<file path="config.mk">
export PLATFORM = asap7
export DESIGN_NAME = lsu_flat
export DESIGN_NICKNAME = d
export VERILOG_FILES = /design/src/rtl/lsu_if.sv /design/src/rtl/lsu.sv /design/src/flat_wrapper.sv
export SDC_FILE = /design/constraint.sdc
export NUM_CORES = 1
export LEC_CHECK = 0
export ABC_AREA = 1
export BUFFER_PORTS_ARGS = -buffer_cell BUFx4_ASAP7_75t_R
export CORE_MARGIN = 3
export CORE_UTILIZATION = 25
export CORNER = BC
export DETAILED_ROUTE_END_ITERATION = 8
export GPL_TIMING_DRIVEN = 0
export HOLD_SLACK_MARGIN = 6.0
export PLACE_DENSITY = 0.58
export SLEW_MARGIN = 20
export SYNTH_ARGS = -nofsm -noshare
export SYNTH_HDL_FRONTEND = slang
export SYNTH_SLANG_ARGS = --single-unit
export TNS_END_PERCENT = 100
</file>
<file path="constraint.sdc">
# times in ps, capacitances in fF
create_clock -name clk -period 589 [get_ports clk]
set_clock_uncertainty 20 [all_clocks]
set_input_delay 58.9 -clock clk [delete_from_list [all_inputs] [get_ports clk]]
set_output_delay 58.9 -clock clk [all_outputs]
set_load 2 [all_outputs]
</file>
<file path="src/rtl/lsu_if.sv">
// Pipeline-side request/response and memory-side bus of the load/store unit.
// Handshake: a request transfers on a rising edge where req_valid && req_ready; memory grants when mem_req && mem_gnt.
interface lsu_if;
  logic        req_valid;
  logic        req_ready;
  logic        req_we;
  logic [2:0]  req_funct3;
  logic [31:0] req_addr;
  logic [31:0] req_wdata;
  logic        stall;
  logic        rsp_valid;
  logic [31:0] rsp_rdata;
  logic        rsp_err;
  logic        mem_req;
  logic        mem_we;
  logic [31:0] mem_addr;
  logic [3:0]  mem_be;
  logic [31:0] mem_wdata;
  logic        mem_gnt;
  logic        mem_rvalid;
  logic [31:0] mem_rdata;

  modport slave (
    input  req_valid, req_we, req_funct3, req_addr, req_wdata, mem_gnt, mem_rvalid, mem_rdata,
    output req_ready, stall, rsp_valid, rsp_rdata, rsp_err, mem_req, mem_we, mem_addr, mem_be,
           mem_wdata
  );

  modport master (
    output req_valid, req_we, req_funct3, req_addr, req_wdata, mem_gnt, mem_rvalid, mem_rdata,
    input  req_ready, stall, rsp_valid, rsp_rdata, rsp_err, mem_req, mem_we, mem_addr, mem_be,
           mem_wdata
  );
endinterface

</file>
<file path="src/rtl/lsu.sv">
// RV32I load/store unit with one outstanding access and a grant/read-valid timeout.
// Optional macro LSU_MISALIGN_CHECK_EN rejects misaligned halfword/word accesses without a memory access.
module lsu #(
  parameter int unsigned TIMEOUT = 255
) (
  input  logic       clk,
  input  logic       rst_n,
  lsu_if.slave       bus,
  output logic [1:0] dbg_state
);
  typedef enum logic [1:0] {IDLE = 2'd0, REQ = 2'd1, RSP = 2'd2, DONE = 2'd3} state_t;
  localparam logic [7:0] LAST = 8'(TIMEOUT - 1);

  state_t      state, state_nx;
  logic        we_q;
  logic [2:0]  funct3_q;
  logic [31:0] addr_q, wdata_q, rdata_q;
  logic        err_q;
  logic [7:0]  cnt;
  logic        illegal, misalign, expired;
  logic [7:0]  byte_sel;
  logic [15:0] half_sel;
  logic [31:0] load_data, store_data;
  logic [3:0]  be;

  always_comb begin
    if (bus.req_we) illegal = bus.req_funct3 > 3'd2;
    else            illegal = (bus.req_funct3 == 3'd3) || (bus.req_funct3 >= 3'd6);
  end

`ifdef LSU_MISALIGN_CHECK_EN
  always_comb begin
    case (bus.req_funct3[1:0])
      2'b01:   misalign = bus.req_addr[0];
      2'b10:   misalign = bus.req_addr[1:0] != 2'b00;
      default: misalign = 1'b0;
    endcase
  end
`else
  assign misalign = 1'b0;
`endif

  // The last waiting cycle still honours a grant/rvalid; the abort happens only without one.
  assign expired = cnt == LAST;

  always_ff @(posedge clk) begin
    if (!rst_n) state <= IDLE;
    else        state <= state_nx;
  end

  always_comb begin
    state_nx = state;
    case (state)
      IDLE: if (bus.req_valid) state_nx = (illegal || misalign) ? DONE : REQ;
      REQ:  if (bus.mem_gnt) state_nx = we_q ? DONE : RSP;
            else if (expired) state_nx = DONE;
      RSP:  if (bus.mem_rvalid || expired) state_nx = DONE;
      DONE: state_nx = IDLE;
      default: state_nx = IDLE;
    endcase
  end

  always_ff @(posedge clk) begin
    if (!rst_n) begin
      we_q     <= 1'b0;
      funct3_q <= 3'd0;
      addr_q   <= 32'd0;
      wdata_q  <= 32'd0;
      rdata_q  <= 32'd0;
      err_q    <= 1'b0;
      cnt      <= 8'd0;
    end else begin
      case (state)
        IDLE: if (bus.req_valid) begin
          we_q     <= bus.req_we;
          funct3_q <= bus.req_funct3;
          addr_q   <= bus.req_addr;
          wdata_q  <= bus.req_wdata;
          rdata_q  <= 32'd0;
          err_q    <= illegal || misalign;
          cnt      <= 8'd0;
        end
        REQ: begin
          if (bus.mem_gnt)  cnt   <= 8'd0;
          else if (expired) err_q <= 1'b1;
          else              cnt   <= cnt + 8'd1;
        end
        RSP: begin
          if (bus.mem_rvalid) rdata_q <= load_data;
          else if (expired)   err_q   <= 1'b1;
          else                cnt     <= cnt + 8'd1;
        end
        default: ;
      endcase
    end
  end

  assign byte_sel = bus.mem_rdata[{addr_q[1:0], 3'b000} +: 8];
  assign half_sel = addr_q[1] ? bus.mem_rdata[31:16] : bus.mem_rdata[15:0];

  always_comb begin
    case (funct3_q)
      3'd0:    load_data = {{24{byte_sel[7]}}, byte_sel};
      3'd1:    load_data = {{16{half_sel[15]}}, half_sel};
      3'd4:    load_data = {24'd0, byte_sel};
      3'd5:    load_data = {16'd0, half_sel};
      default: load_data = bus.mem_rdata;
    endcase
  end

  always_comb begin
    case (funct3_q[1:0])
      2'b00: begin
        store_data = {4{wdata_q[7:0]}};
        be         = 4'b0001 << addr_q[1:0];
      end
      2'b01: begin
        store_data = {2{wdata_q[15:0]}};
        be         = addr_q[1] ? 4'b1100 : 4'b0011;
      end
      default: begin
        store_data = wdata_q;
        be         = 4'b1111;
      end
    endcase
    if (!we_q) be = 4'b1111;
  end

  // Memory-side fields are zero outside REQ so the bus is quiet between accesses.
  always_comb begin
    bus.req_ready = state == IDLE;
    bus.stall     = bus.req_valid && (state != IDLE);
    bus.mem_req   = state == REQ;
    bus.mem_we    = (state == REQ) && we_q;
    bus.mem_addr  = (state == REQ) ? {addr_q[31:2], 2'b00} : 32'd0;
    bus.mem_be    = (state == REQ) ? be : 4'd0;
    bus.mem_wdata = (state == REQ) ? store_data : 32'd0;
    bus.rsp_valid = state == DONE;
    bus.rsp_err   = (state == DONE) && err_q;
    bus.rsp_rdata = (state == DONE) ? rdata_q : 32'd0;
    dbg_state     = state;
  end
endmodule

</file>
<file path="src/flat_wrapper.sv">
// flat-port wrapper written by rule: the top's interface ports become plain ports
module lsu_flat 
#(
  parameter int unsigned TIMEOUT = 255
)
  (clk, rst_n, dbg_state, bus_req_valid, bus_req_we, bus_req_funct3, bus_req_addr, bus_req_wdata, bus_mem_gnt, bus_mem_rvalid, bus_mem_rdata, bus_req_ready, bus_stall, bus_rsp_valid, bus_rsp_rdata, bus_rsp_err, bus_mem_req, bus_mem_we, bus_mem_addr, bus_mem_be, bus_mem_wdata);
  lsu_if bus_i ();
  input  logic clk;
  input  logic rst_n;
  output logic [1:0] dbg_state;
  input wire logic [$bits(bus_i.req_valid)-1:0] bus_req_valid;
  input wire logic [$bits(bus_i.req_we)-1:0] bus_req_we;
  input wire logic [$bits(bus_i.req_funct3)-1:0] bus_req_funct3;
  input wire logic [$bits(bus_i.req_addr)-1:0] bus_req_addr;
  input wire logic [$bits(bus_i.req_wdata)-1:0] bus_req_wdata;
  input wire logic [$bits(bus_i.mem_gnt)-1:0] bus_mem_gnt;
  input wire logic [$bits(bus_i.mem_rvalid)-1:0] bus_mem_rvalid;
  input wire logic [$bits(bus_i.mem_rdata)-1:0] bus_mem_rdata;
  output wire logic [$bits(bus_i.req_ready)-1:0] bus_req_ready;
  output wire logic [$bits(bus_i.stall)-1:0] bus_stall;
  output wire logic [$bits(bus_i.rsp_valid)-1:0] bus_rsp_valid;
  output wire logic [$bits(bus_i.rsp_rdata)-1:0] bus_rsp_rdata;
  output wire logic [$bits(bus_i.rsp_err)-1:0] bus_rsp_err;
  output wire logic [$bits(bus_i.mem_req)-1:0] bus_mem_req;
  output wire logic [$bits(bus_i.mem_we)-1:0] bus_mem_we;
  output wire logic [$bits(bus_i.mem_addr)-1:0] bus_mem_addr;
  output wire logic [$bits(bus_i.mem_be)-1:0] bus_mem_be;
  output wire logic [$bits(bus_i.mem_wdata)-1:0] bus_mem_wdata;
  assign bus_i.req_valid = bus_req_valid;
  assign bus_i.req_we = bus_req_we;
  assign bus_i.req_funct3 = bus_req_funct3;
  assign bus_i.req_addr = bus_req_addr;
  assign bus_i.req_wdata = bus_req_wdata;
  assign bus_i.mem_gnt = bus_mem_gnt;
  assign bus_i.mem_rvalid = bus_mem_rvalid;
  assign bus_i.mem_rdata = bus_mem_rdata;
  assign bus_req_ready = bus_i.req_ready;
  assign bus_stall = bus_i.stall;
  assign bus_rsp_valid = bus_i.rsp_valid;
  assign bus_rsp_rdata = bus_i.rsp_rdata;
  assign bus_rsp_err = bus_i.rsp_err;
  assign bus_mem_req = bus_i.mem_req;
  assign bus_mem_we = bus_i.mem_we;
  assign bus_mem_addr = bus_i.mem_addr;
  assign bus_mem_be = bus_i.mem_be;
  assign bus_mem_wdata = bus_i.mem_wdata;
  lsu #(.TIMEOUT(TIMEOUT)) u_core (.clk(clk), .rst_n(rst_n), .bus(bus_i), .dbg_state(dbg_state));
endmodule
</file>
==> flow_metrics.py, run 1 <==
metrics = {
    "outcome": {
        "status": "finished clean",
    },
    "synth": {
        "netlist_top_cells_count": "NOR2x1 (155), DFFHQNx1 (111), INVx1 (90)",
        "yosys_warnings": 1,
        "synth_most_common_cell": "NOR2x1",
        "ys_top_cells_by_area": "DFFHQNx1 (32%), NOR2x1 (14%), NAND2x1 (6.7%)",
        "synth_adder_area_share_pct": 0,
        "synth_comb_area_leader": "simple AND/OR/NAND/NOR gates",
        "yosysSeqAreaShare_pct": 32.3,
        "synth-compound-area-share_pct": 25.4,
        "synth_xor_area_share_pct": 0.160,
        "yosysUniqueCellTypes": 34,
        "ys_dominant_reg_cell": "DFFHQNx1",
        "netlist.area_leader.share_pct": 32.3,
        "synth_simple_gate_area_share_pct": 32.1,
        "synth-async-reset-ratio_pct": 0,
        "netlist_area_um2": 100,
        "postSynthCellCount": 859,
        "synth.largest_area_cell": "DFFHQNx1",
        "synth.avg_cell_area_um2": 0.117,
        "ys_ff_latch": 111,
    },
    "floorplanning": {
        "core-area_um2": 394,
        "die_w_um": 26.0,
        "die_y_um": 26.0,
        "die_area_um2": 677,
        "io_pins": 213,
        "row_count": 73,
        "start_util_pct": 25.4,
    },
    "timing": {
        "slew-limit-headroom_pct": 76.2,
        "max_freq_mhz": 3090,
        "slew_violations": 0,
        "rsz0062_at_grt": "false",
        "worstMarginPinSlew_ps": 76.0,
        "fin_setup_tns_ps": 0,
        "min_period_over_period_pct": 55.0,
        "setup_viol_count_final": 0,
        "finalHoldViolations": 0,
        "min_period_ps": 324,
    },
    "layout": {
        "area_growth_pct": 28.3,
        "diodes": 0,
        "final_util_pct": 32.6,
        "nets": 1186,
        "drive_gt1_share_pct": 41.2,
    },
    "detailed_routing": {
        "num_vias": 7971,
        "viasPerCell": 6.47,
        "totalWireLength_um": 3440,
        "drc": 0,
        "drtAntennaViolNets": 0,
        "wl_per_cell_um": 2.79,
        "drt_iter0_drc": 96,
        "dr.pass1.iters": 4,
    },
    "cts": {
        "cts_tree": "built",
        "numCtsBuffers": 9,
        "clk-insertion-delay-late_ps": 53,
        "clockBufferDepth": 2,
        "cts_resized": 0,
        "htree_levels": 3,
        "cts_hold_buf": 0,
        "cts_setup_buffers": 0,
        "path_clk_slew_ps": 24,
        "cts.sinks": 111,
        "root_buffer": "BUFx4",
    },
    "grt": {
        "grt_pass1_wl_um": 4830,
        "grtUsageTotal_pct": 5.98,
        "overflow": 0,
        "grt_max_degree": 19,
        "grt_pass1_vias": 7600,
    },
    "worst_setup_path": {
        "reg2reg_from": "u_core.funct3_q[0]",
        "rr_worst_depth": 7,
        "startpoint": "u_core.funct3_q[0]",
        "reg2reg_slack_ps": 364,
        "r2r-end": "u_core.rdata_q[4]",
        "required_ps": 510,
        "critPathKind": "flop to primary output",
        "critPathLaunchType": "flop",
        "crit_fanout": 9,
        "arrival_ps": 245,
        "crit_path_end": "bus_mem_be[0]",
        "critPathCaptureType": "primary output",
    },
    "placement": {
        "portBuffers": 210,
        "hpwlAfterDp_um": 2820,
        "gp_congestion": 0.567,
    },
    "job": {
        "maxCapViolations": 0,
    },
    "power": {
        "ir_drop_mv": 1.90,
        "powerDensity_nw_per_um2": 7470,
        "leakage_nw": 82.8,
        "total_power_w": 0.000960,
    },
    "worst_hold_path": {
        "hp-class": "input pin to flop",
    },
}
## report_power, final
part | internal (W) | switching (W) | leakage [nW]
clock | 0.000101 | 0.000108 | 2.14
sequential | 0.000331 | 0.0000216 | 18.1
combinational | 0.000171 | 0.000227 | 62.6
total | 0.000604 | 0.000356 | 82.8
## flip-flops by register name, summed over array words and instances, names as in the netlist
register          cells
u_core.addr_q        32
u_core.we_q           1
u_core.dbg_state      2
u_core.funct3_q       3
u_core.cnt            8
u_core.rdata_q       32
u_core.err_q          1
u_core.wdata_q       32
## how the worst min path moves through the flow
stage                 start            to  cells past startpoint
2_1_floorplan  u_core.err_q  u_core.err_q                      1
3_3_place_gp   u_core.err_q  u_core.err_q                      1
3_5_place_dp   u_core.err_q  u_core.err_q                      1
4_1_cts         bus_mem_gnt  u_core.err_q                      4
5_1_grt         bus_mem_gnt  u_core.err_q                      4
6_report        bus_mem_gnt  u_core.err_q                      4
## metrics by stage
step | hold WS [ps] | setup slack [ps] | std cells | cell area (µm²)
after CTS | 8.32 | 263 | 1232 | 128
final | 10.6 | 265 | 1232 | 128
after floorplan | 16.5 | 359 | 860 | 100
after global placement | 19.1 | 325 | 1216 | 126
after detailed placement | 19.2 | 326 | 1216 | 126
after global routing | 8.05 | 254 | 1232 | 128
## per-layer routing
metal	wire length (µm)	track usage [%]	up-vias
M1	-	-	3207
M2	1250	11.9	4186
M3	1330	9.81	475
M4	646	5.84	103
M5	211	2.29	0
M6	0	0	0
M7	0	0	-
## cell type report
type	count	area, µm²
buffer	64	5.48
clock buffer	13	2.14
clock inverter	3	0.496
fill	1944	265
inverter	97	4.43
multi-input combinational	586	57.8
sequential	111	32.4
tap	146	4.26
tie	2	0.0875
timing repair buffer	210	21.4
## kinds of logic (layout without fill, tap and decap cells)
| kind of cell | after synthesis | count (layout) |
|---|---|---|
| simple gates | 350 | 350 |
| compound gates | 235 | 235 |
| buf+inv | 161 | 387 |
| flops | 111 | 111 |
| other cells | 1 | 2 |
| xor+xnor | 1 | 1 |
## cell usage in the layout, fill, tap and decap left out, types with 2 or more instances in the layout
cell	n
BUFx4	219
INVx3	2
NAND2x2	4
BUFx5	2
NOR2x2	7
BUFx2	46
OAI21x1	50
OA21x2	42
BUFx24	2
NOR2x1	155
NAND3x1	2
INVx5	2
OR4x1	29
AND3x1	10
BUFx3	7
TIELOx1	2
INVx1	90
INVx2	4
BUFx6f	3
OA211x2	32
AND2x2	62
AOI21x1	55
DFFHQNx1	111
NOR3x1	2
AO21x1	50
BUFx4f	6
AO22x1	3
NAND2x1	77
## critical path, stage by stage (launching register included)
cell and delay, ps:
DFFHQNx1 54, INVx2 29, NOR2x2 30, NOR2x1 32
OA21x2 24, BUFx4 19
(Power assumes the default switching activity.)
==> inputs of run 2 (changes only) <==
--- a/config.mk
+++ b/config.mk
@@ -13,7 +13,7 @@
 export DETAILED_ROUTE_END_ITERATION = 8
 export GPL_TIMING_DRIVEN = 0
 export HOLD_SLACK_MARGIN = 6.0
-export PLACE_DENSITY = 0.58
+export PLACE_DENSITY = 0.59
 export SLEW_MARGIN = 20
 export SYNTH_ARGS = -nofsm -noshare
 export SYNTH_HDL_FRONTEND = slang
==> constraint.sdc (replaced) <==
# times in ps, capacitances in fF
create_clock -name clk -period 285 [get_ports clk]
set_clock_uncertainty 20 [all_clocks]
set_input_delay 28.5 -clock clk [delete_from_list [all_inputs] [get_ports clk]]
set_output_delay 28.5 -clock clk [all_outputs]
set_load 2 [all_outputs]
==> run 2 against run 1 <==
Effect of this change: hold slack got worse by 2.7 ps; cell count is 18% higher; die area unchanged; critical endpoint is now bus_mem_wdata[11]; largest power group unchanged.
==> flow_metrics.py, run 2 (same netlist as run 1, synthesis figures left out) <==
metrics = {
    "grt": {
        "grt_pass1_vias": 8543,
        "grtUsageTotal_pct": 6.32,
        "grt_max_degree": 20,
        "grt_pass1_wl_um": 5250,
        "overflow": 0,
    },
    "timing": {
        "setup_viol_count_final": 0,
        "max_freq_mhz": 3610,
        "slew_violations": 0,
        "min_period_over_period_pct": 97.2,
        "min_period_ps": 277,
        "rsz0062_at_grt": "true",
        "worstMarginPinSlew_ps": 71.3,
        "fin_setup_tns_ps": 0,
        "finalHoldViolations": 0,
        "slew-limit-headroom_pct": 77.7,
    },
    "detailed_routing": {
        "drtAntennaViolNets": 0,
        "drc": 0,
        "dr.pass1.iters": 4,
        "num_vias": 9111,
        "viasPerCell": 6.24,
        "totalWireLength_um": 3610,
        "wl_per_cell_um": 2.48,
        "drt_iter0_drc": 88,
    },
    "worst_setup_path": {
        "required_ps": 237,
        "reg2reg_from": "u_core.funct3_q[0]",
        "critPathLaunchType": "flop",
        "arrival_ps": 229,
        "rr_worst_depth": 9,
        "critPathCaptureType": "primary output",
        "r2r-end": "u_core.rdata_q[4]",
        "crit_fanout": 10,
        "critPathKind": "flop to primary output",
        "startpoint": "u_core.funct3_q[1]",
        "reg2reg_slack_ps": 54,
    },
    "cts": {
        "htree_levels": 3,
        "clk-insertion-delay-late_ps": 53,
        "cts_tree": "built",
        "path_clk_slew_ps": 28,
        "cts.sinks": 111,
        "root_buffer": "BUFx4",
        "numCtsBuffers": 9,
        "clockBufferDepth": 2,
    },
    "floorplanning": {
        "start_util_pct": 25.4,
        "io_pins": 213,
        "die_w_um": 26.0,
        "core-area_um2": 394,
        "row_count": 73,
        "die_y_um": 26.0,
        "die_area_um2": 677,
    },
    "placement": {
        "postPlaceCellArea_um2": 126,
        "portBuffers": 210,
        "hpwlAfterDp_um": 2820,
        "gp_congestion": 0.564,
    },
    "job": {
        "maxCapViolations": 0,
    },
    "worst_hold_path": {
        "hold-path-cell-count": 5,
        "min_to": "u_core.addr_q[27]",
        "hp-class": "input pin to flop",
        "worstHoldStart": "bus_req_addr[27]",
    },
    "power": {
        "power.share.sequential_pct": 36.1,
        "combPwrFrac_pct": 45.4,
        "power.internal_w": 0.00125,
        "ir_drop_mv": 4.11,
        "leakage_nw": 93.3,
        "powerDensity_nw_per_um2": 14000,
        "switching_share_pct": 38.2,
        "clockPowerShare_pct": 18.5,
        "total_power_w": 0.00202,
        "power_switching_w": 0.000772,
    },
    "outcome": {
        "status": "finished clean",
    },
    "layout": {
        "final_common_cell": "BUFx2",
        "drive_gt1_share_pct": 51.6,
        "area_growth_pct": 44.7,
        "nets": 1413,
        "final_cell_mix": "BUFx2 (270), BUFx4 (219), NOR2x1 (154), DFFHQNx1 (111), INVx1 (90)",
        "diodes": 0,
        "top_regs": "u_core.addr_q (32), u_core.rdata_q (32), u_core.wdata_q (32)",
        "fin_area_um2": 145,
        "fillers": 1933,
    },
}
[run 2: area by class of cell]
type	count	area, µm²	area share (%)
plain buffers	64	5.53	3.82
clock buffers	11	1.43	0.987
clock inverters	5	0.758	0.524
inverters	97	4.43	3.06
multi-input cells	586	58.0	40.0
flip-flops and latches	111	32.4	22.4
well taps	146	4.26	2.94
tie cells	2	0.0875	0.0604
repair buffers	437	38.0	26.2
[run 2: through the flow]
step	setup WS, ps	instances	hold slack [ps]	util [%]
4_1_cts	0.690	1454	6.11	36.7
2_1_floorplan	84.8	860	16.5	-
6_report	7.86	1459	7.84	36.8
3_3_place_gp	52.2	1216	18.9	32.0
5_1_grt	-0.0557	1459	6.32	36.8
3_5_place_dp	51.8	1216	19.1	32.0
[run 2: worst max path at each step]
stage	end	slack [ps]	depth (start not counted)
CTS	bus_mem_wdata[28]	0.7	7
finish	bus_mem_wdata[11]	8	7
global placement	bus_mem_wdata[25]	52	6
detailed placement	bus_mem_be[0]	52	5
global route	bus_mem_wdata[28]	-0.06	7
floorplan	u_core.rdata_q[2]	85	6
[run 2: repair_timing]
action / 4_1_cts / 5_1_grt
resized for setup: 4 / 2
endpoints found under the hold margin: 106 / 5
setup endpoints to repair: 48 / 6
setup buffers: 1 / 0
hold buffers: 221 / 5
[run 2: layer usage]
| layer | up-vias | track usage [%] | part of all wire (%) | wire length, µm |
|---|---|---|---|---|
| M7 | - | 0 | 0 | 0 |
| M6 | 0 | 0 | 0 | 0 |
| M5 | 2 | 1.50 | 4.0 | 146 |
| M4 | 100 | 4.96 | 17 | 628 |
| M3 | 519 | 11.1 | 42 | 1510 |
| M2 | 4829 | 13.5 | 37 | 1330 |
| M1 | 3661 | - | - | - |
[run 2: worst max-delay path: stages, from the launching register on]
cell and delay, ps:
DFFHQNx1 37, BUFx3 23, BUFx3 28, NAND2x1 22, NOR2x1 12, AO21x1 18
AND2x2 14, BUFx4 19
[run 2: power by group through the flow]
stage | clock, W | sequential (W) | combinational, W
2_1_floorplan | 0 | 0.000749 | 0.000627
3_3_place_gp | 0 | 0.000753 | 0.000825
3_5_place_dp | 0 | 0.000753 | 0.000828
4_1_cts | 0.000381 | 0.000729 | 0.000920
5_1_grt | 0.000395 | 0.000733 | 0.000962
6_report | 0.000375 | 0.000729 | 0.000919
==> inputs of run 3 (changes only) <==
--- a/config.mk
+++ b/config.mk
@@ -13,7 +13,6 @@
 export DETAILED_ROUTE_END_ITERATION = 8
 export GPL_TIMING_DRIVEN = 0
 export HOLD_SLACK_MARGIN = 6.0
-export PLACE_DENSITY = 0.59
 export SLEW_MARGIN = 20
 export SYNTH_ARGS = -nofsm -noshare
 export SYNTH_HDL_FRONTEND = slang
==> run 3 against run 2 <==
Effect of this change: maximum frequency is 0.92% lower; sequential share of layout area is 0.22 points lower; flip-flop and latch count stayed put; utilization is 0.37 points higher; cell count is 1.5% higher; via count is 1.7% higher; hold slack better by 0.11 ps; sequential power hardly changed; die area stayed put; global-route usage hardly changed; largest cell class unchanged.
==> flow_metrics.py, run 3 (same netlist as run 1, synthesis figures left out) <==
metrics = {
    "outcome": {
        "status": "finished clean",
    },
    "worst_setup_path": {
        "crit_fanout": 10,
        "slowest_delay_ps": 40,
        "path_delay_family": "buffers and inverters",
        "arrival_ps": 231,
        "critical_path.cell_chain": "BUFx4f > BUFx3 > NAND2x1 > NOR2x1 > AO21x1 > AND2x2 > BUFx4",
        "critPathKind": "flop to primary output",
        "critPathCaptureType": "primary output",
        "cpMaxStageDelayCell": "DFFHQNx1",
        "critPathLaunchType": "flop",
        "required_ps": 237,
        "path_buf_inv": 3,
    },
    "layout": {
        "nets": 1435,
        "diodes": 0,
        "drive_gt1_share_pct": 52.3,
        "final_cell_mix": "BUFx2 (290), BUFx4 (219), NOR2x1 (154), DFFHQNx1 (111), INVx1 (90)",
        "area_growth_pct": 46.1,
        "fin_area_um2": 146,
        "stdcell_count": 1481,
        "top_regs": "u_core.addr_q (32), u_core.rdata_q (32), u_core.wdata_q (32)",
        "final_util_pct": 37.1,
        "final_common_cell": "BUFx2",
        "fillers": 1919,
    },
    "detailed_routing": {
        "wl_per_cell_um": 2.46,
        "drtAntennaViolNets": 0,
        "drc": 0,
        "totalWireLength_um": 3650,
        "dr.pass1.iters": 4,
        "drt_iter0_drc": 99,
        "num_vias": 9263,
        "viasPerCell": 6.25,
    },
    "floorplanning": {
        "io_pins": 213,
        "start_util_pct": 25.4,
        "core-area_um2": 394,
        "row_count": 73,
        "die_y_um": 26.0,
        "die_w_um": 26.0,
        "die_area_um2": 677,
    },
    "cts": {
        "cts_tree": "built",
        "clk-insertion-delay-late_ps": 54,
        "numCtsBuffers": 9,
        "clockBufferDepth": 2,
        "htree_levels": 3,
        "cts.sinks": 111,
        "root_buffer": "BUFx4",
        "path_clk_slew_ps": 26,
    },
    "timing": {
        "setup_viol_count_final": 0,
        "slew-limit-headroom_pct": 76.3,
        "min_period_over_period_pct": 98.1,
        "rsz0062_at_grt": "true",
        "min_period_ps": 280,
        "finalHoldViolations": 0,
        "max_freq_mhz": 3580,
        "worstMarginPinSlew_ps": 75.8,
        "slew_violations": 0,
    },
    "placement": {
        "postPlaceCellArea_um2": 126,
        "portBuffers": 210,
        "hpwlAfterDp_um": 2830,
        "dp.cells": 1216,
        "gp_congestion": 0.562,
    },
    "power": {
        "ir_drop_mv": 4.11,
        "powerDensity_nw_per_um2": 13800,
        "leakage_nw": 94.4,
        "total_power_w": 0.00202,
    },
    "job": {
        "maxCapViolations": 0,
    },
    "grt": {
        "grt_max_degree": 19,
        "overflow": 0,
        "grtUsageTotal_pct": 6.34,
        "grt_pass1_wl_um": 5260,
        "grt_pass1_vias": 8797,
    },
    "worst_hold_path": {
        "hp-class": "input pin to flop",
    },
}
## run 3: changes by cell type in the layout (fill, tap and decap cells not counted), sizes merged
cell | previous run | this run
BUF | 512 | 535
INV | 101 | 100
## run 3: final cells by class
class	count	area, µm²	area share [%]
plain buffers	64	5.57	3.81
clock buffers	12	1.39	0.947
clock inverters	4	0.642	0.439
inverters	97	4.45	3.04
multi-input cells	586	57.9	39.6
flip-flops and latches	111	32.4	22.1
well taps	146	4.26	2.91
tie cells	2	0.0875	0.0598
repair buffers	459	39.6	27.1
## run 3: per-layer routing
| layer | GRT usage (%) | vias up | wire [µm] |
|---|---|---|---|
| M1 | - | 3705 | - |
| M2 | 13.1 | 4863 | 1320 |
| M3 | 11.4 | 597 | 1530 |
| M4 | 4.99 | 98 | 642 |
| M5 | 1.78 | 0 | 149 |
| M6 | 0 | 0 | 0 |
| M7 | 0 | - | 0 |
## run 3: power by group
group	internal (W)	switching, W
Clock	0.000130	0.000225
Sequential	0.000684	0.0000449
Combinational	0.000433	0.000501
Total	0.00125	0.000771
## run 3: repair_timing
item / 4_1_cts / 5_1_grt
hold buffers: 243 / 5
endpoints found under the setup margin: 51 / 7
setup buffers: 1 / 0
hold endpoints to repair: 106 / 5
cloned: 0 / 0
gates resized for setup: 5 / 3
## run 3: through the flow
step / TNS (ps) / setup WS (ps) / hold WS [ps]
after floorplan: 0 / 84.8 / 16.5
after global placement: 0 / 52.8 / 18.8
after detailed placement: 0 / 53.0 / 18.9
after CTS: 0 / 2.47 / 6.02
after global routing: -4.56 / -2.61 / 6.05
final: 0 / 5.28 / 7.95
## run 3: tightest hold or removal path: stages
cell and delay (ps):
BUFx2 11, BUFx4 17, BUFx2 12, AO21x1 13
AND2x2 14
## run 3: path summary, 6_finish.rpt
path / startpoint / depth (start not counted) / to / slack [ps]
hold / removal: bus_req_addr[3] / 5 / u_core.addr_q[3] / 8
hold reg to reg: u_core.cnt[6] / 3 / u_core.cnt[6] / 29
setup / recovery: u_core.funct3_q[1] / 7 / bus_mem_wdata[12] / 5
setup reg to reg: u_core.funct3_q[0] / 9 / u_core.rdata_q[5] / 53
